--- config.mk ---
export PLATFORM = asap7
export DESIGN_NAME = pseudo_spi_dma_flat
export DESIGN_NICKNAME = d
export VERILOG_FILES = /design/src/rtl/pseudo_spi_dma_if.sv /design/src/rtl/pseudo_spi_dma.sv /design/src/flat_wrapper.sv
export SDC_FILE = /design/constraint.sdc
export NUM_CORES = 1
export LEC_CHECK = 0
export ABC_CLOCK_PERIOD_IN_PS = 280
export BUFFER_PORTS_ARGS = -buffer_cell BUFx2_ASAP7_75t_R
export CORE_MARGIN = 1
export CORE_UTILIZATION = 45
export CORNER = BC
export DETAILED_ROUTE_END_ITERATION = 8
export PLACE_DENSITY = 0.68
export SLEW_MARGIN = 20
export SYNTH_ARGS = -nofsm -noshare
export SYNTH_HDL_FRONTEND = slang
export SYNTH_SLANG_ARGS = --single-unit
--- constraint.sdc ---
# times in ps, capacitances in fF
create_clock -name CLK -period 280 [get_ports CLK]
set_input_delay 28 -clock CLK [delete_from_list [all_inputs] [get_ports CLK]]
set_output_delay 28 -clock CLK [all_outputs]
set_load 3 [all_outputs]
--- src/rtl/pseudo_spi_dma_if.sv ---
// Host control, SRAM port and two-phase serial lines of pseudo_spi_dma.
// The DMA engine connects through the master modport; the host/SRAM side uses slave.
interface pseudo_spi_dma_if #(
  parameter int DATA_WIDTH = 8,
  parameter int ADDR_WIDTH = 9,
  parameter int LEN_WIDTH  = 8,
  parameter int DIV_WIDTH  = 8
);
  logic                  BGN;
  logic                  MODE;
  logic                  LSB_FIRST;
  logic [ADDR_WIDTH-1:0] ADDR_BGN;
  logic [LEN_WIDTH-1:0]  DATA_LEN;
  logic [DIV_WIDTH-1:0]  FREQ_DIV;
  logic                  SPI_SI;
  logic [DATA_WIDTH-1:0] PI;
  logic                  SCLK1;
  logic                  SCLK2;
  logic                  LAT;
  logic                  SPI_SO;
  logic                  CEN;
  logic                  WEN;
  logic [ADDR_WIDTH-1:0] A;
  logic [DATA_WIDTH-1:0] PO;
  logic                  BUSY;
  logic                  DONE;

  modport master (
    input  BGN, MODE, LSB_FIRST, ADDR_BGN, DATA_LEN, FREQ_DIV, SPI_SI, PI,
    output SCLK1, SCLK2, LAT, SPI_SO, CEN, WEN, A, PO, BUSY, DONE
  );

  modport slave (
    output BGN, MODE, LSB_FIRST, ADDR_BGN, DATA_LEN, FREQ_DIV, SPI_SI, PI,
    input  SCLK1, SCLK2, LAT, SPI_SO, CEN, WEN, A, PO, BUSY, DONE
  );
endinterface

--- src/rtl/pseudo_spi_dma.sv ---
// SRAM <-> serial DMA engine: streams DATA_LEN words between a single-port SRAM
// and a two-phase (SCLK1/SCLK2) serial link, one word per DATA_WIDTH bit periods.
module pseudo_spi_dma #(
  parameter int DATA_WIDTH = 8,
  parameter int ADDR_WIDTH = 9,
  parameter int LEN_WIDTH  = 8,
  parameter int DIV_WIDTH  = 8
) (
  input  logic             CLK,
  input  logic             RST,
  pseudo_spi_dma_if.master bus
);
  localparam int BIT_W = (DATA_WIDTH > 1) ? $clog2(DATA_WIDTH) : 1;

  localparam logic [2:0] S_IDLE  = 3'd0;
  localparam logic [2:0] S_ADDR  = 3'd1;
  localparam logic [2:0] S_READ  = 3'd2;
  localparam logic [2:0] S_SHIFT = 3'd3;
  localparam logic [2:0] S_LATCH = 3'd4;
  localparam logic [2:0] S_WRITE = 3'd5;
  localparam logic [2:0] S_NEXT  = 3'd6;
  localparam logic [2:0] S_DONE  = 3'd7;

  logic [2:0]            state, state_nxt;
  logic                  mode_q, lsb_q;
  logic [DIV_WIDTH-1:0]  div_q, div_cnt;
  logic [1:0]            phase;
  logic [BIT_W-1:0]      bit_cnt;
  logic [DATA_WIDTH-1:0] shreg;
  logic [ADDR_WIDTH-1:0] addr;
  logic [LEN_WIDTH-1:0]  rem;
  logic                  running, tick, frame_end, last_word, sram_sel;

  assign running   = (state == S_SHIFT) || (state == S_LATCH);
  assign tick      = running && (div_cnt == div_q);
  assign frame_end = tick && (phase == 2'd3) && (bit_cnt == BIT_W'(DATA_WIDTH - 1));
  assign last_word = (rem == LEN_WIDTH'(1));
  assign sram_sel  = (state == S_ADDR) || (state == S_WRITE);

  // Dropping BGN returns to IDLE from every state: abort when busy, acknowledge in DONE.
  always_comb begin
    state_nxt = state;
    if (!bus.BGN) begin
      state_nxt = S_IDLE;
    end else begin
      case (state)
        S_IDLE:  state_nxt = (bus.DATA_LEN == '0) ? S_DONE : (bus.MODE ? S_SHIFT : S_ADDR);
        S_ADDR:  state_nxt = S_READ;
        S_READ:  state_nxt = S_SHIFT;
        S_SHIFT: if (frame_end) state_nxt = mode_q ? S_WRITE : S_LATCH;
        S_LATCH: if (tick) state_nxt = last_word ? S_DONE : S_NEXT;
        S_WRITE: state_nxt = last_word ? S_DONE : S_NEXT;
        S_NEXT:  state_nxt = mode_q ? S_SHIFT : S_ADDR;
        S_DONE:  state_nxt = S_DONE;
        default: state_nxt = S_IDLE;
      endcase
    end
  end

  always_ff @(posedge CLK or posedge RST) begin
    if (RST) begin
      state   <= S_IDLE;
      mode_q  <= 1'b0;
      lsb_q   <= 1'b0;
      div_q   <= '0;
      div_cnt <= '0;
      phase   <= '0;
      bit_cnt <= '0;
      shreg   <= '0;
      addr    <= '0;
      rem     <= '0;
    end else begin
      state <= state_nxt;

      if (state == S_IDLE && bus.BGN) begin
        mode_q <= bus.MODE;
        lsb_q  <= bus.LSB_FIRST;
        div_q  <= bus.FREQ_DIV;
        addr   <= bus.ADDR_BGN;
        rem    <= bus.DATA_LEN;
      end

      // Every exit from SHIFT/LATCH happens on a tick, so this also clears on entry.
      div_cnt <= (running && !tick) ? div_cnt + DIV_WIDTH'(1) : '0;

      if (state != S_SHIFT) begin
        phase   <= '0;
        bit_cnt <= '0;
      end else if (tick) begin
        phase <= phase + 2'd1;
        if (phase == 2'd3) bit_cnt <= bit_cnt + BIT_W'(1);
      end

      if (state == S_READ) begin
        shreg <= bus.PI;
      end else if (state == S_SHIFT && tick) begin
        if (!mode_q && phase == 2'd3)
          shreg <= lsb_q ? {1'b0, shreg[DATA_WIDTH-1:1]} : {shreg[DATA_WIDTH-2:0], 1'b0};
        else if (mode_q && phase == 2'd2)
          shreg <= lsb_q ? {bus.SPI_SI, shreg[DATA_WIDTH-1:1]} : {shreg[DATA_WIDTH-2:0], bus.SPI_SI};
      end

      if (state == S_NEXT) begin
        addr <= addr + ADDR_WIDTH'(1);
        rem  <= rem - LEN_WIDTH'(1);
      end
    end
  end

  // Outputs decode from registered state only, so an asynchronous reset clears them at once.
  assign bus.SCLK1  = (state == S_SHIFT) && (phase == 2'd0);
  assign bus.SCLK2  = (state == S_SHIFT) && (phase == 2'd2);
  assign bus.LAT    = (state == S_LATCH);
  assign bus.SPI_SO = (state == S_SHIFT) && !mode_q && (lsb_q ? shreg[0] : shreg[DATA_WIDTH-1]);
  assign bus.CEN    = !sram_sel;
  assign bus.WEN    = (state != S_WRITE);
  assign bus.A      = sram_sel ? addr : '0;
  assign bus.PO     = (state == S_WRITE) ? shreg : '0;
  assign bus.BUSY   = (state != S_IDLE) && (state != S_DONE);
  assign bus.DONE   = (state == S_DONE);
endmodule

--- src/flat_wrapper.sv ---
// flat-port wrapper written by rule: the top's interface ports become plain ports
module pseudo_spi_dma_flat 
#(
  parameter int DATA_WIDTH = 8,
  parameter int ADDR_WIDTH = 9,
  parameter int LEN_WIDTH  = 8,
  parameter int DIV_WIDTH  = 8
)
  (CLK, RST, bus_BGN, bus_MODE, bus_LSB_FIRST, bus_ADDR_BGN, bus_DATA_LEN, bus_FREQ_DIV, bus_SPI_SI, bus_PI, bus_SCLK1, bus_SCLK2, bus_LAT, bus_SPI_SO, bus_CEN, bus_WEN, bus_A, bus_PO, bus_BUSY, bus_DONE);
  pseudo_spi_dma_if #(.DATA_WIDTH(DATA_WIDTH), .ADDR_WIDTH(ADDR_WIDTH), .LEN_WIDTH(LEN_WIDTH), .DIV_WIDTH(DIV_WIDTH)) bus_i ();
  input  logic CLK;
  input  logic RST;
  input wire logic [$bits(bus_i.BGN)-1:0] bus_BGN;
  input wire logic [$bits(bus_i.MODE)-1:0] bus_MODE;
  input wire logic [$bits(bus_i.LSB_FIRST)-1:0] bus_LSB_FIRST;
  input wire logic [$bits(bus_i.ADDR_BGN)-1:0] bus_ADDR_BGN;
  input wire logic [$bits(bus_i.DATA_LEN)-1:0] bus_DATA_LEN;
  input wire logic [$bits(bus_i.FREQ_DIV)-1:0] bus_FREQ_DIV;
  input wire logic [$bits(bus_i.SPI_SI)-1:0] bus_SPI_SI;
  input wire logic [$bits(bus_i.PI)-1:0] bus_PI;
  output wire logic [$bits(bus_i.SCLK1)-1:0] bus_SCLK1;
  output wire logic [$bits(bus_i.SCLK2)-1:0] bus_SCLK2;
  output wire logic [$bits(bus_i.LAT)-1:0] bus_LAT;
  output wire logic [$bits(bus_i.SPI_SO)-1:0] bus_SPI_SO;
  output wire logic [$bits(bus_i.CEN)-1:0] bus_CEN;
  output wire logic [$bits(bus_i.WEN)-1:0] bus_WEN;
  output wire logic [$bits(bus_i.A)-1:0] bus_A;
  output wire logic [$bits(bus_i.PO)-1:0] bus_PO;
  output wire logic [$bits(bus_i.BUSY)-1:0] bus_BUSY;
  output wire logic [$bits(bus_i.DONE)-1:0] bus_DONE;
  assign bus_i.BGN = bus_BGN;
  assign bus_i.MODE = bus_MODE;
  assign bus_i.LSB_FIRST = bus_LSB_FIRST;
  assign bus_i.ADDR_BGN = bus_ADDR_BGN;
  assign bus_i.DATA_LEN = bus_DATA_LEN;
  assign bus_i.FREQ_DIV = bus_FREQ_DIV;
  assign bus_i.SPI_SI = bus_SPI_SI;
  assign bus_i.PI = bus_PI;
  assign bus_SCLK1 = bus_i.SCLK1;
  assign bus_SCLK2 = bus_i.SCLK2;
  assign bus_LAT = bus_i.LAT;
  assign bus_SPI_SO = bus_i.SPI_SO;
  assign bus_CEN = bus_i.CEN;
  assign bus_WEN = bus_i.WEN;
  assign bus_A = bus_i.A;
  assign bus_PO = bus_i.PO;
  assign bus_BUSY = bus_i.BUSY;
  assign bus_DONE = bus_i.DONE;
  pseudo_spi_dma #(.DATA_WIDTH(DATA_WIDTH), .ADDR_WIDTH(ADDR_WIDTH), .LEN_WIDTH(LEN_WIDTH), .DIV_WIDTH(DIV_WIDTH)) u_core (.CLK(CLK), .RST(RST), .bus(bus_i));
endmodule
# Word-level counts from Yosys, hierarchy flattened
# Index checks and enable logic that the tools add are counted.
[op_classes]
order_cmp = 0
shifts = 0
eq_ne = 17
addsub = 5
bitwise = 0
mux = 28
mul = 0
div = 0
n_reduce_logical = 30
[ops]
columns = ["operator", "count"]
rows = [
  ["2-to-1 mux 8 bit", 10],
  ["2-to-1 mux 9 bit", 3],
  ["case mux 3 bit (8 select lines)", 1],
  ["2-to-1 mux 3 bit", 7],
  ["equality test 3 bit, second input constant", 5],
  ["logical AND 1 bit", 13],
  ["adder 9 x 1 -> 9 bit, second input constant", 1],
  ["!= test 3 x 2 -> 1 bit, second input constant", 3],
  ["adder 8 x 1 -> 8 bit, second input constant", 1],
  ["equality test 8 x 1 -> 1 bit, second input constant", 1],
  ["equality test 8 bit", 1],
  ["logical NOT 8 bit", 1],
  ["2-to-1 mux 2 bit", 4],
  ["nonzero test 2 bit", 4],
  ["subtractor 8 x 1 -> 8 bit, second input constant", 1],
  ["equality test 3 x 2 -> 1 bit, second input constant", 2],
  ["!= test 3 bit, second input constant", 2],
  ["AND reduction 2 bit", 3],
  ["nonzero test 3 bit", 2],
  ["equality test 2 bit, second input constant", 2],
  ["adder 3 x 1 -> 3 bit, second input constant", 1],
  ["equality test 3 x 1 -> 1 bit, second input constant", 1],
  ["logical NOT 1 bit", 3],
  ["logical NOT 3 bit", 1],
  ["4 further kinds", 7],
]
[word_totals]
ff_bits = 51
word_cells = 90
latchBits = 0
mem_bits_rw = 0
memories = 0
mem_bits_ro = 0
in_bits = 39

# Longest topological paths before layout
# Gate-level depths: netlist of run 1.
[depth]
word_depth = 8
ltp_mapped = 7
depth_no_buf = 5

# Least setup slack after synthesis of run 1
# Ideal clock, no wire load.
[synth_path]
path_type = "flip-flop to flip-flop"
start = "register u_core.div_cnt[0]"
end = "register u_core.phase[0]"
required_ps = 265.4
path_buffers = 1
arrival_time_ps = 200.0
setup_time_ps = 14.6
slack_ps = 65.3
synth_period_minus_slack_ps = 214.7
stages_incl_launch_ff = 7
cell_sequence = "DFFASRHQNx1 > XOR2x2 > OR4x1 > OR5x1 > BUFx3 > XOR2x2 > AND2x2"
[synth_via]
elab_chain_len = 3
[synth_rtl]
columns = ["element", "line_no", "rtl"]
rows = [
  ["from (decl)", "pseudo_spi_dma.sv:26", "logic [DIV_WIDTH-1:0] div_q, div_cnt;"],
  ["from (signal assigned)", "pseudo_spi_dma.sv:84", "div_cnt <= (running && !tick) ? div_cnt + DIV_WIDTH'(1) : '0;"],
  ["equality test 8 bit", "pseudo_spi_dma.sv:35", "assign tick = running && (div_cnt == div_q);"],
  ["logical AND 1 bit", "pseudo_spi_dma.sv:35", ""],
  ["nonzero test 2 bit (no source line)", "-", ""],
  ["to (signal assigned)", "pseudo_spi_dma.sv:90", "phase <= phase + 2'd1;"],
  ["to (decl)", "pseudo_spi_dma.sv:27", "logic [1:0] phase;"],
]
# Every way passes these cells.
# A chain may end at the register's enable or synchronous reset.

# Worst setup path after layout of run 1
[layout_path]
start = "register u_core.div_cnt[5]"
end = "register u_core.shreg[1]"
[layout_via]
elab_chain_len = 5
[layout_rtl]
columns = ["element", "line_no", "rtl"]
rows = [
  ["equality test 8 bit", "pseudo_spi_dma.sv:35", ""],
  ["logical AND 1 bit", "pseudo_spi_dma.sv:35", ""],
  ["logical AND 1 bit", "pseudo_spi_dma.sv:96", "end else if (state == S_SHIFT && tick) begin"],
  ["nonzero test 2 bit (no source line)", "-", ""],
  ["AND reduction 2 bit (no source line)", "-", ""],
  ["to (signal assigned)", "pseudo_spi_dma.sv:95", "shreg <= bus.PI;"],
  ["to (signal assigned)", "pseudo_spi_dma.sv:98", "shreg <= lsb_q ? {1'b0, shreg[DATA_WIDTH-1:1]} : {shreg[DATA_WIDTH-2:0], 1'b0};"],
  ["to (signal assigned)", "pseudo_spi_dma.sv:100", "shreg <= lsb_q ? {bus.SPI_SI, shreg[DATA_WIDTH-1:1]} : {shreg[DATA_WIDTH-2:0], bus.SPI_SI};"],
  ["to (decl)", "pseudo_spi_dma.sv:29", "logic [DATA_WIDTH-1:0] shreg;"],
]
# Every way passes these cells.

==> summary.md, run 1 <==
| Metric | Value |
|---|---|
| Outcome | finished, final reports clean |
| Setup TNS | 0 ps |
| Total half-perimeter wirelength after legalization and detailed placement | a little over 700 um |
| Library cells used by synthesis | 33 |
| Vias per cell | approximately 6.5 |
| Worst R2R Path Depth | 6 |
| Post-cts resize count | 0 |
| TritonCTS Sinks | just over 50 |
| Routed wire per std cell | 1.75 um |
| Share of the clock period used by the worst path | ~87% |
| Class of the tightest hold or removal check | input port to flop |
| Remaining DRCs | 0 |
| R2R Path Start | u_core.div_cnt[5] |
| Post-Synthesis Cells | between 300 and 400 |
| Seq cells post-synth | 51 |
| Sequential area share after synthesis | about two fifths |
| TritonCTS clock tree | done |
| Maximum fanout encountered on the critical timing path | 17 |
| Horizontal die dimension | approximately 12 um |
| Initial core utilization | between 40% and 50% |
| Wire length of the first global-routing pass | ~1500 um |
| Cell types occupying the most area after synthesis | DFFASRHQNx1_ASAP7_75t_R, NAND2x1_ASAP7_75t_R, NOR2x1_ASAP7_75t_R |
| Global route total overflow | 0 |
| WP data required | between 300 and 400 ps |
| Final Non-Filler Cells | 542 |
| Clock latency reported for the late side of the worst-skew pair | approximately 42 ps |
| Register-to-register setup slack | ~37 ps |
| Combined area of the multi-input logic cells | 24.5 sq um |
| Final Routed Wirelength | approximately 950 um |
| Placed cells | roughly 510 |
| Routability Congestion | between 0.5 and 0.6 |
| Number of buffers created by CTS | 5 |
| Number of nets in the layout | slightly above 500 |
| Syn_area_per_cell | about 0.14 sq um |
| Core area | 101 sq um |
| Startpoint kind of the worst setup timing path | flop |
| Deepest level of the CTS H-tree | 2 |
| Commonest non-fill, non-tap cells in the layout | BUFx2_ASAP7_75t_R, DFFASRHQNx1_ASAP7_75t_R, TIEHIx1_ASAP7_75t_R, NAND2x1_ASAP7_75t_R, INVx1_ASAP7_75t_R |
| Critical path destination | u_core.shreg[1] |
| Vertical die dimension | approximately 12 um |
| Maximum single-stage delay on the critical path | between 50 and 60 ps |
| Adder and majority gate portion of the synthesized area | 0% |
| Instance count along the most critical hold path | 2 |
| Arrival time reported for the critical path endpoint | approximately 270 ps |
| Share of layout cells above drive strength 1 | about a third |
| Via count of the first global-routing pass | around 3400 |
| Timing-limited maximum frequency | 4110 MHz |
| Final Max Slew Viols | 0 |
| Clock period minus worst slack | roughly 240 ps |
| Most common library cell in the layout ignoring fill and taps | BUFx2_ASAP7_75t_R |
| Synth Flop Type | DFFASRHQNx1_ASAP7_75t_R |
| Fillcell total | between 500 and 600 |
| Final Hold Vio Count | 0 |
| Power density over the cells | 24400 nW/um^2 |
| Iteration-0 DRC Markers | between 80 and 90 |
| Final count of negative-setup-slack endpoints | 0 |
| Xor-xnor portion of the synthesized cell area | ~4% |
| Setup clock skew after layout | ~5 ps |
| Number of max-cap violations | 0 |
| Slew of the pin with the lowest slew margin | ~120 ps |
| Largest family of logic cells by synthesized area | simple AND/OR/NAND/NOR gates |
| Ordered list of cells on the worst path | XOR2x2 > OR4x1 > OR5x1 > BUFx3 > NOR2x1 > OA211x2 |
| Number of buffers between clock root and the deepest sink | 2 |
| Share of the synthesized area in compound gates (AO/OA/AOI/OAI) | between 10% and 20% |
| LEAKAGE | approximately 28 nW |
| Worst setup path class | flop to flop |
| Area leader, netlist | DFFASRHQNx1_ASAP7_75t_R |
| Yosys warning count | 1 |
| Drt first pass iters | 4 |
| Setup repair after global routing missed its margin | false |
| Slowest CP cell | DFFASRHQNx1_ASAP7_75t_R |
| Area share of and/or/nand/nor cells after synthesis | between 20 and 30% |
| Area of the mapped netlist | ~47 sq um |
| Max_slew headroom | a little over 60% |
| Count of buffers from port buffering | between 60 and 70 |
| Worst VDD drop | slightly above 7 mV |
| Post-synthesis to final-layout area growth | 21.5% |
| Crit. Startpoint | u_core.div_cnt[5] |
| Area of the die | around 150 sq um |
| Root buffer cell | BUFx2_ASAP7_75t_R |
| Area share of the leading cell type in the synthesized netlist | 41.4% |
| I/O Pins | 64 |
| Global routing usage summed across all routing layers | under 10% |
| Capture instance of the worst register-to-register path | u_core.shreg[1] |
| Post-synthesis async set-or-reset flop share | 100% |
| Clock transition at the register clock pins on the worst setup and hold paths after CTS | between 20 and 30 ps |
| Number of nets still failing antenna checks after routing | 0 |
| Area occupied by registers | a little under 20 sq um |
| Placement Rows | 37 |
| Type of destination of the critical path | flop |
| Diode count | 0 |
| Total vias in the final route | about 3500 |
| Pin count of the biggest net entering global routing | 52 |
## state kept, by name, indices dropped and copies added, names as in the netlist
signal	flops
u_core.rem	8
u_core.shreg	8
u_core.bit_cnt	3
u_core.phase	2
u_core.div_q	8
u_core.state	3
u_core.mode_q	1
u_core.lsb_q	1
u_core.addr	9
u_core.div_cnt	8
## worst min path at each step
| stage | start | to | slack (ps) |
|---|---|---|---|
| 6_report | bus_DATA_LEN[6] | u_core.rem[6] | 5 |
| 5_1_grt | bus_DATA_LEN[6] | u_core.rem[6] | 0.2 |
| 4_1_cts | bus_DATA_LEN[3] | u_core.rem[3] | 0.5 |
| 3_5_place_dp | bus_ADDR_BGN[5] | u_core.addr[5] | 43 |
| 3_3_place_gp | bus_ADDR_BGN[5] | u_core.addr[5] | 43 |
| 2_1_floorplan | bus_DATA_LEN[5] | u_core.rem[5] | 29 |
## per-stage QoR
step | power [W] | utilization, % | hold slack [ps] | instance area, sq um | setup WS, ps
5_1_grt | 0.00144 | 55.9 | 0.172 | 56.7 | 27.3
3_3_place_gp | 0.00127 | 53.9 | 42.8 | 54.7 | 46.3
4_1_cts | 0.00139 | 55.7 | 0.526 | 56.5 | 35.1
2_1_floorplan | 0.00117 | - | 29.3 | 48.9 | 65.3
3_5_place_dp | 0.00128 | 53.9 | 42.9 | 54.7 | 43.1
6_report | 0.00138 | 55.9 | 4.84 | 56.7 | 36.6
## cell type report
| type | instances | share of cell area [%] |
|---|---|---|
| well taps | 74 | 3.80 |
| inverters | 29 | 2.24 |
| multi-input cells | 239 | 43.2 |
| repair buffers | 92 | 12.0 |
| flip-flops and latches | 51 | 34.1 |
| clock buffers | 6 | 0.771 |
| tie cells | 51 | 3.93 |
## critical path: cells and delay by family (launching register included)
family	cells	cell delay, ps
AO/OA/AOI/OAI	1	27
flip-flops	1	56
buffers and inverters	1	31
XOR/XNOR	1	23
AND/OR/NAND/NOR	3	90
## routing by layer
layer	wire, um	GRT usage (%)	vias to the layer above
M7	0	0	-
M6	0	0	0
M5	32	2.27	0
M4	76	2.30	38
M3	483	16.6	167
M2	357	17.0	1936
M1	-	-	1388
## where the power goes
part | internal, W | switching, W | leakage, nW
Clock | 0.0000290 | 0.0000812 | 0.261
Combinational | 0.000378 | 0.000343 | 21.6
Sequential | 0.000399 | 0.000154 | 5.81
## cells by family after synthesis
logic type	count (synthesis)
AND/OR/NAND/NOR	146
AO/OA/AOI/OAI	81
flip-flops	51
buffers and inverters	50
XOR/XNOR	12
other	1
## cell usage after synthesis, types with 6 or more instances
cell type / count
AND2x2_ASAP7_75t_R: 15
AND3x1_ASAP7_75t_R: 23
AO21x1_ASAP7_75t_R: 19
AO32x1_ASAP7_75t_R: 6
BUFx2_ASAP7_75t_R: 19
DFFASRHQNx1_ASAP7_75t_R: 51
INVx1_ASAP7_75t_R: 29
NAND2x1_ASAP7_75t_R: 33
NOR2x1_ASAP7_75t_R: 26
OA211x2_ASAP7_75t_R: 13
OA21x2_ASAP7_75t_R: 17
OAI21x1_ASAP7_75t_R: 11
OR2x2_ASAP7_75t_R: 7
OR3x1_ASAP7_75t_R: 20
OR4x1_ASAP7_75t_R: 14
XOR2x2_ASAP7_75t_R: 11
## what timing repair did
| action | CTS | global route |
|---|---|---|
| hold buffers | 19 | 3 |
| setup buffers | 0 | 0 |
| endpoints found under the hold margin | 19 | 3 |
(Power assumes the default switching activity.)
==> run 2: changes to the inputs <==
- ABC_AREA: default -> 1
- PLACE_DENSITY: 0.68 -> 0.67
==> run 2 against run 1 <==
Sequential share of layout area shrank 2.3 points. Critical path type is now flop to output port. Register-to-register slack gained 3 ps. Synthesized cell count grew 12%. Final cell count grew 9.4%. Die area grew 6.3%. Critical endpoint is now bus_SCLK2. Global-route usage shrank 0.20 points. Maximum frequency shrank 7.2%. Sequential power shrank 8.1%.
==> summary.md, run 2 <==
| Metric | Value |
|---|---|
| Clock latency reported for the late side of the worst-skew pair | approximately 45 ps |
| Worst slack, placed | 46.0 ps |
| Number of flip-flops under the largest register name | 9 |
| Routed wire per std cell | roughly 1.6 um |
| Deepest level of the CTS H-tree | 2 |
| Post-synthesis to final-layout area growth | 21.1% |
| Seq cells post-synth | 51 |
| Part of the total power dissipated in the clock network | 8.6% |
| Number of nets in the layout | approximately 560 |
| Routed wire length on M4 | between 60 and 70 um |
| Max_slew headroom | a little under three fifths |
| Timing-limited maximum frequency | 3810 MHz |
| Initial core utilization | a little under half |
| Internal Pwr Total | 0.000777 W |
| Post-synthesis async set-or-reset flop share | between 90% and 100% |
| Number of buffers between clock root and the deepest sink | 2 |
| Worst path most repeated cell | AND3x1_ASAP7_75t_R |
| Startpoint kind of the worst setup timing path | flop |
| Total half-perimeter wirelength after legalization and detailed placement | about 740 um |
| Clock transition at the register clock pins on the worst setup and hold paths after CTS | 37 ps |
| Final count of negative-setup-slack endpoints | 0 |
| Root buffer cell | BUFx2_ASAP7_75t_R |
| Library cells used by synthesis | 36 |
| Slowest CP cell | DFFASRHQNx1_ASAP7_75t_R |
| Synth Flop Type | DFFASRHQNx1_ASAP7_75t_R |
| WP data required | 252 ps |
| Power share of the combinational group | 56.7% |
| TritonCTS clock tree | done |
| Final critical-path setup slack | between 15 and 20 ps |
| Setup TNS | 0 ps |
| TritonCTS Sinks | between 50 and 60 |
| Post-CTS setup buffer count | 0 |
| Area share of the leading cell type in the synthesized netlist | between 30% and 40% |
| Top cell types by occurrence after synthesis | NOR2x1_ASAP7_75t_R, DFFASRHQNx1_ASAP7_75t_R, INVx1_ASAP7_75t_R |
| Slew of the pin with the lowest slew margin | approximately 140 ps |
| Area of the die | between 150 and 200 sq um |
| Vertical die dimension | ~13 um |
| Most common cell in the synthesized netlist | NOR2x1_ASAP7_75t_R |
| Detailed-routed wire length on M3 | between 400 and 500 um |
| Class of the tightest hold or removal check | input port to flop |
| Outcome | finished, final reports clean |
| Share of the clock period used by the worst path | 93.6% |
| Post-cts resize count | 0 |
| Pin count of the biggest net entering global routing | 32 |
| Ordered list of cells on the worst path | INVx1 > AND3x1 > BUFx3 > AND3x1 > BUFx2 |
| Global routing usage summed across all routing layers | about 7.6% |
| Share of layout cells above drive strength 1 | ~28% |
| Area of the mapped netlist | 50.2 sq um |
| Final Routed Wirelength | approximately 960 um |
| LEAKAGE | ~30 nW |
| Core area | roughly 110 sq um |
| Iteration-0 DRC Markers | 63 |
| Yosys warning count | 1 |
| Register name with the most flops | u_core.addr |
| Horizontal die dimension | around 13 um |
| Worst setup path class | flop to output port |
| Setup clock skew after layout | around 5.7 ps |
| Post-route M2 wirelength | about 360 um |
| Post-Synthesis Cells | roughly 380 |
| Count of buffers from port buffering | 63 |
| Syn_area_per_cell | about 0.13 sq um |
| Area leader, netlist | DFFASRHQNx1_ASAP7_75t_R |
| Fraction of power spent switching nets | 46.9% |
| Net switching power | approximately 0.00069 W |
| Diode count | 0 |
| Arrival time reported for the critical path endpoint | between 200 and 250 ps |
| Worst VDD drop | 8.51 mV |
| Routability Congestion | about 0.55 |
| Power density over the cells | 24100 nW/um^2 |
| Commonest non-fill, non-tap cells in the layout | BUFx2_ASAP7_75t_R, NOR2x1_ASAP7_75t_R, DFFASRHQNx1_ASAP7_75t_R, TIEHIx1_ASAP7_75t_R, INVx1_ASAP7_75t_R |
| Final Max Slew Viols | 0 |
| Number of buffers created by CTS | 5 |
| Cell types occupying the most area after synthesis | DFFASRHQNx1_ASAP7_75t_R, NOR2x1_ASAP7_75t_R, NAND2x1_ASAP7_75t_R |
| Total vias in the final route | approximately 3600 |
| Via count of the first global-routing pass | 3469 |
| Family of cells with the greatest summed delay on the critical path | buffers and inverters |
| Vias per cell | between 5 and 6 |
| Setup repair after global routing missed its margin | false |
| Final Hold Vio Count | 0 |
| Maximum single-stage delay on the critical path | about 63 ps |
| Sequential share of power | between 30% and 40% |
| Most common library cell in the layout ignoring fill and taps | BUFx2_ASAP7_75t_R |
| Fillcell total | about 620 |
| Type of destination of the critical path | output port |
| Maximum fanout encountered on the critical timing path | 10 |
| Number of nets still failing antenna checks after routing | 0 |
| Number of max-cap violations | 0 |
| Wire length of the first global-routing pass | 1610 um |
| Sequential area share after synthesis | roughly 39% |
| Drt first pass iters | 6 |
| Global route total overflow | 0 |
| Clock period minus worst slack | between 200 and 300 ps |
| Placement Rows | 38 |
| Buffers plus inverters on the worst setup path | 3 |
| I/O Pins | 64 |
| Remaining DRCs | 0 |
## run 2: cell count changes after synthesis, moves of 10 or more
cell,before,now
OA211x2_ASAP7_75t_R,13,3
INVx1_ASAP7_75t_R,29,48
NAND2x1_ASAP7_75t_R,33,47
AO21x1_ASAP7_75t_R,19,35
OR4x1_ASAP7_75t_R,14,4
OR3x1_ASAP7_75t_R,20,0
NOR2x1_ASAP7_75t_R,26,58
## run 2: worst paths after layout
| kind | slack (ps) | startpoint | cells after the start | to |
|---|---|---|---|---|
| min in group asynchronous | 8 | RST | 2 | u_core.div_q[5] |
| worst min-delay path | 4 | bus_ADDR_BGN[5] | 4 | u_core.addr[5] |
| max in group asynchronous | 196 | RST | 3 | u_core.shreg[4] |
| worst max-delay path | 18 | u_core.state[0] | 5 | bus_SCLK2 |
| worst min register to register | 47 | u_core.bit_cnt[2] | 2 | u_core.state[0] |
| worst max register to register | 39 | u_core.state[1] | 6 | u_core.addr[8] |
## run 2: cell families (layout without fill, tap and decap cells)
family | after synthesis | in the layout | synth area share (%)
buffers and inverters | 67 | 151 | 7.20
AO/OA/AOI/OAI | 88 | 88 | 19.1
XOR/XNOR | 12 | 12 | 4.07
flip-flops | 51 | 51 | 38.5
AND/OR/NAND/NOR | 164 | 164 | 31.0
other | 1 | 51 | 0.0871
## run 2: power by group through the flow
stage | Sequential [W] | Combinational (W) | Clock (W)
floorplan | 0.000498 | 0.000740 | 0
global placement | 0.000516 | 0.000819 | 0
detailed placement | 0.000518 | 0.000825 | 0
CTS | 0.000510 | 0.000833 | 0.000128
global route | 0.000518 | 0.000872 | 0.000136
finish | 0.000508 | 0.000829 | 0.000126
## run 2: layout make-up
type                       instances  area (sq um)  area share, %
clock inverter                     2         0.146          0.240
tap                               76          2.22           3.65
multi-input combinational        264          27.2           44.7
clock buffer                       6         0.437          0.719
inverter                          52          2.42           3.98
timing repair buffer              91          6.81           11.2
sequential                        51          19.3           31.8
tie                               51          2.23           3.67
## run 2: metal layers
| metal | GRT usage, % | up-vias | part of all wire, % |
|---|---|---|---|
| M2 | 16.8 | 1926 | 37 |
| M3 | 15.9 | 158 | 51 |
| M5 | 2.57 | 0 | 4.0 |
| M1 | - | 1431 | - |
| M4 | 1.90 | 40 | 7.0 |
| M7 | 0 | - | 0 |
| M6 | 0 | 0 | 0 |
## run 2: per-stage QoR
step	power [W]	utilization (%)	area [sq um]	hold slack (ps)	std cells
after global routing	0.00153	56.3	60.8	0.900	593
after detailed placement	0.00134	54.4	58.8	42.9	565
after floorplan	0.00124	-	52.4	28.9	433
after global placement	0.00133	54.4	58.8	42.4	565
after CTS	0.00147	56.1	60.7	0.677	591
final	0.00146	56.3	60.8	3.90	593
## run 2: timing repair
action                                  in CTS  in global routing
hold buffers                                18                  2
hold endpoints to repair                    18                  2
endpoints found under the setup margin       0                  0
## run 2: tightest hold or removal path, cell delays in order
cell	delay (ps)
BUFx2_ASAP7_75t_R	10
BUFx2_ASAP7_75t_R	12
INVx1_ASAP7_75t_R	7
OAI22x1_ASAP7_75t_R	7
==> run 3: changes to the inputs <==
- ABC_CLOCK_PERIOD_IN_PS: 280 -> 260
- CTS_CLUSTER_SIZE: default -> 8
- clock period: 280 -> 260 ps (I/O delays scaled with it)
==> run 3 against run 2 <==
Via count rose by 1.9%. Non-clock buffer count rose by 2. Utilization rose by 0.35 points. Highest routed layer unchanged. Global-route usage fell by 0.081 points. Clock power rose by 36%. First-iteration DRC count fell by 6.3%. Sequential power rose by 11%. Largest cell class unchanged. Power rose by 10%. Clock skew fell by 0.32 ps. Critical path depth fell by 1. Cell area rose by 0.62%.
==> summary.md, run 3 (synthesized netlist as in run 2, its figures left out) <==
| Metric | Value |
|---|---|
| Outcome | finished, final reports clean |
| Arrival time reported for the critical path endpoint | between 200 and 250 ps |
| Wire length of the first global-routing pass | between 1500 and 2000 um |
| Total chip power | roughly 0.0016 W |
| Power share of the combinational group | between 50% and 60% |
| WP data required | 234 ps |
| Diode count | 0 |
| Remaining DRCs | 0 |
| Maximum fanout encountered on the critical timing path | 8 |
| Clock transition at the register clock pins on the worst setup and hold paths after CTS | 36 ps |
| Routability Congestion | approximately 0.52 |
| Startpoint kind of the worst setup timing path | flop |
| Share of layout cells above drive strength 1 | approximately 28% |
| Class of the tightest hold or removal check | input port to flop |
| Register name with the most flops | u_core.addr |
| I/O Pins | 64 |
| Vertical die dimension | ~13 um |
| LEAKAGE | about 30 nW |
| Number of nets still failing antenna checks after routing | 0 |
| Net switching power | about 0.00074 W |
| Area of the die | about 160 sq um |
| Placement Rows | 38 |
| Placed cells | 563 |
| Slew of the pin with the lowest slew margin | around 130 ps |
| Drt first pass iters | 2 |
| Power density over the cells | ~26000 nW/um^2 |
| Setup clock skew after layout | roughly 5.4 ps |
| Number of buffers created by CTS | 5 |
| Fraction of power spent switching nets | a little under half |
| Number of max-cap violations | 0 |
| Internal Pwr Total | about 0.00087 W |
| Final Non-Filler Cells | between 500 and 600 |
| Horizontal die dimension | about 13 um |
| Via count of the first global-routing pass | around 3500 |
| Final Max Slew Viols | 0 |
| Root buffer cell | BUFx2_ASAP7_75t_R |
| Final Routed Wirelength | 949 um |
| Clock latency reported for the late side of the worst-skew pair | ~44 ps |
| Part of the total power dissipated in the clock network | about a tenth |
| Sequential share of power | 35.1% |
| Commonest non-fill, non-tap cells in the layout | BUFx2_ASAP7_75t_R, NOR2x1_ASAP7_75t_R, DFFASRHQNx1_ASAP7_75t_R, TIEHIx1_ASAP7_75t_R, INVx1_ASAP7_75t_R |
| Number of flip-flops under the largest register name | 9 |
| Max_slew headroom | between 50% and 60% |
| Iteration-0 DRC Markers | just under 60 |
| Share of the clock period used by the worst path | 94.2% |
| Pin count of the biggest net entering global routing | 33 |
| Count of buffers from port buffering | between 60 and 70 |
| Most common library cell in the layout ignoring fill and taps | BUFx2_ASAP7_75t_R |
| Deepest level of the CTS H-tree | 2 |
| Setup TNS | 0 ps |
| Initial core utilization | between 40% and 50% |
| Type of destination of the critical path | output port |
| Final count of negative-setup-slack endpoints | 0 |
| Number of nets in the layout | 557 |
| Number of buffers between clock root and the deepest sink | 2 |
| Total half-perimeter wirelength after legalization and detailed placement | 721 um |
| Worst VDD drop | ~8.2 mV |
| Core area | 108 sq um |
| Worst setup path class | flop to output port |
| TritonCTS Sinks | just over 50 |
| Worst hold slack | 2.83 ps |
| Global routing usage summed across all routing layers | around 7.5% |
| Timing-limited maximum frequency | 4080 MHz |
| Post-synthesis to final-layout area growth | 21.9% |
| Final Hold Vio Count | 0 |
| Setup repair after global routing missed its margin | false |
| Total vias in the final route | roughly 3600 |
| Post-cts resize count | 0 |
| Clock period minus worst slack | around 250 ps |
| TritonCTS clock tree | done |
| Vias per cell | a little over 6 |
| Global route total overflow | 0 |
| Routed wire per std cell | between 1.5 and 2 um |
## run 3: cell count changes in the layout (fill, tap and decap cells not counted), sizes merged
cell  before  now
BUF       97  100
INV       54   53
## run 3: path summary, 6_finish.rpt
check	start	end	slack (ps)	cells past startpoint
setup / recovery	u_core.state[0]	bus_SCLK2	15	4
hold / removal	bus_MODE	u_core.mode_q	3	3
setup reg to reg	u_core.state[0]	u_core.shreg[5]	31	7
hold reg to reg	u_core.bit_cnt[2]	u_core.state[1]	48	2
max in group asynchronous	RST	u_core.shreg[1]	183	3
min in group asynchronous	RST	u_core.div_q[5]	7	2
## run 3: layer usage
metal / wire (um) / global-route usage (%)
M4: 65 / 2.07
M7: 0 / 0
M5: 39 / 2.52
M3: 486 / 15.8
M6: 0 / 0
M2: 357 / 16.4
## run 3: cell type report
type | count | area [sq um]
fill | 616 | 46.9
multi-input combinational | 264 | 27.2
sequential | 51 | 19.3
timing repair buffer | 93 | 6.93
inverter | 52 | 2.42
tie | 51 | 2.23
tap | 76 | 2.22
clock buffer | 7 | 0.773
clock inverter | 1 | 0.0729
## run 3: timing repair
item / 4_1_cts / 5_1_grt
setup buffers: 0 / 0
hold endpoints to repair: 19 / 5
hold buffers: 19 / 5
## run 3: through the flow
stage,util [%],setup WS (ps),cell area [sq um]
2_1_floorplan,-,60.1,52.4
3_5_place_dp,54.2,37.0,58.6
6_report,56.6,15.0,61.2
3_3_place_gp,54.2,38.6,58.6
5_1_grt,56.6,4.91,61.2
4_1_cts,56.3,13.5,60.8
## run 3: worst max-delay path, cell delays in order (launching register included)
cell	delay [ps]
DFFASRHQNx1_ASAP7_75t_R	61
INVx1_ASAP7_75t_R	30
AND3x1_ASAP7_75t_R	42
AND3x1_ASAP7_75t_R	24
BUFx2_ASAP7_75t_R	17
## run 3: power by group through the flow
| stage | combinational (W) | sequential (W) | clock [W] |
|---|---|---|---|
| 6_report | 0.000874 | 0.000565 | 0.000171 |
| 5_1_grt | 0.000921 | 0.000574 | 0.000181 |
| 4_1_cts | 0.000876 | 0.000566 | 0.000173 |
| 3_5_place_dp | 0.000867 | 0.000574 | 0 |
| 3_3_place_gp | 0.000863 | 0.000572 | 0 |
| 2_1_floorplan | 0.000797 | 0.000536 | 0 |
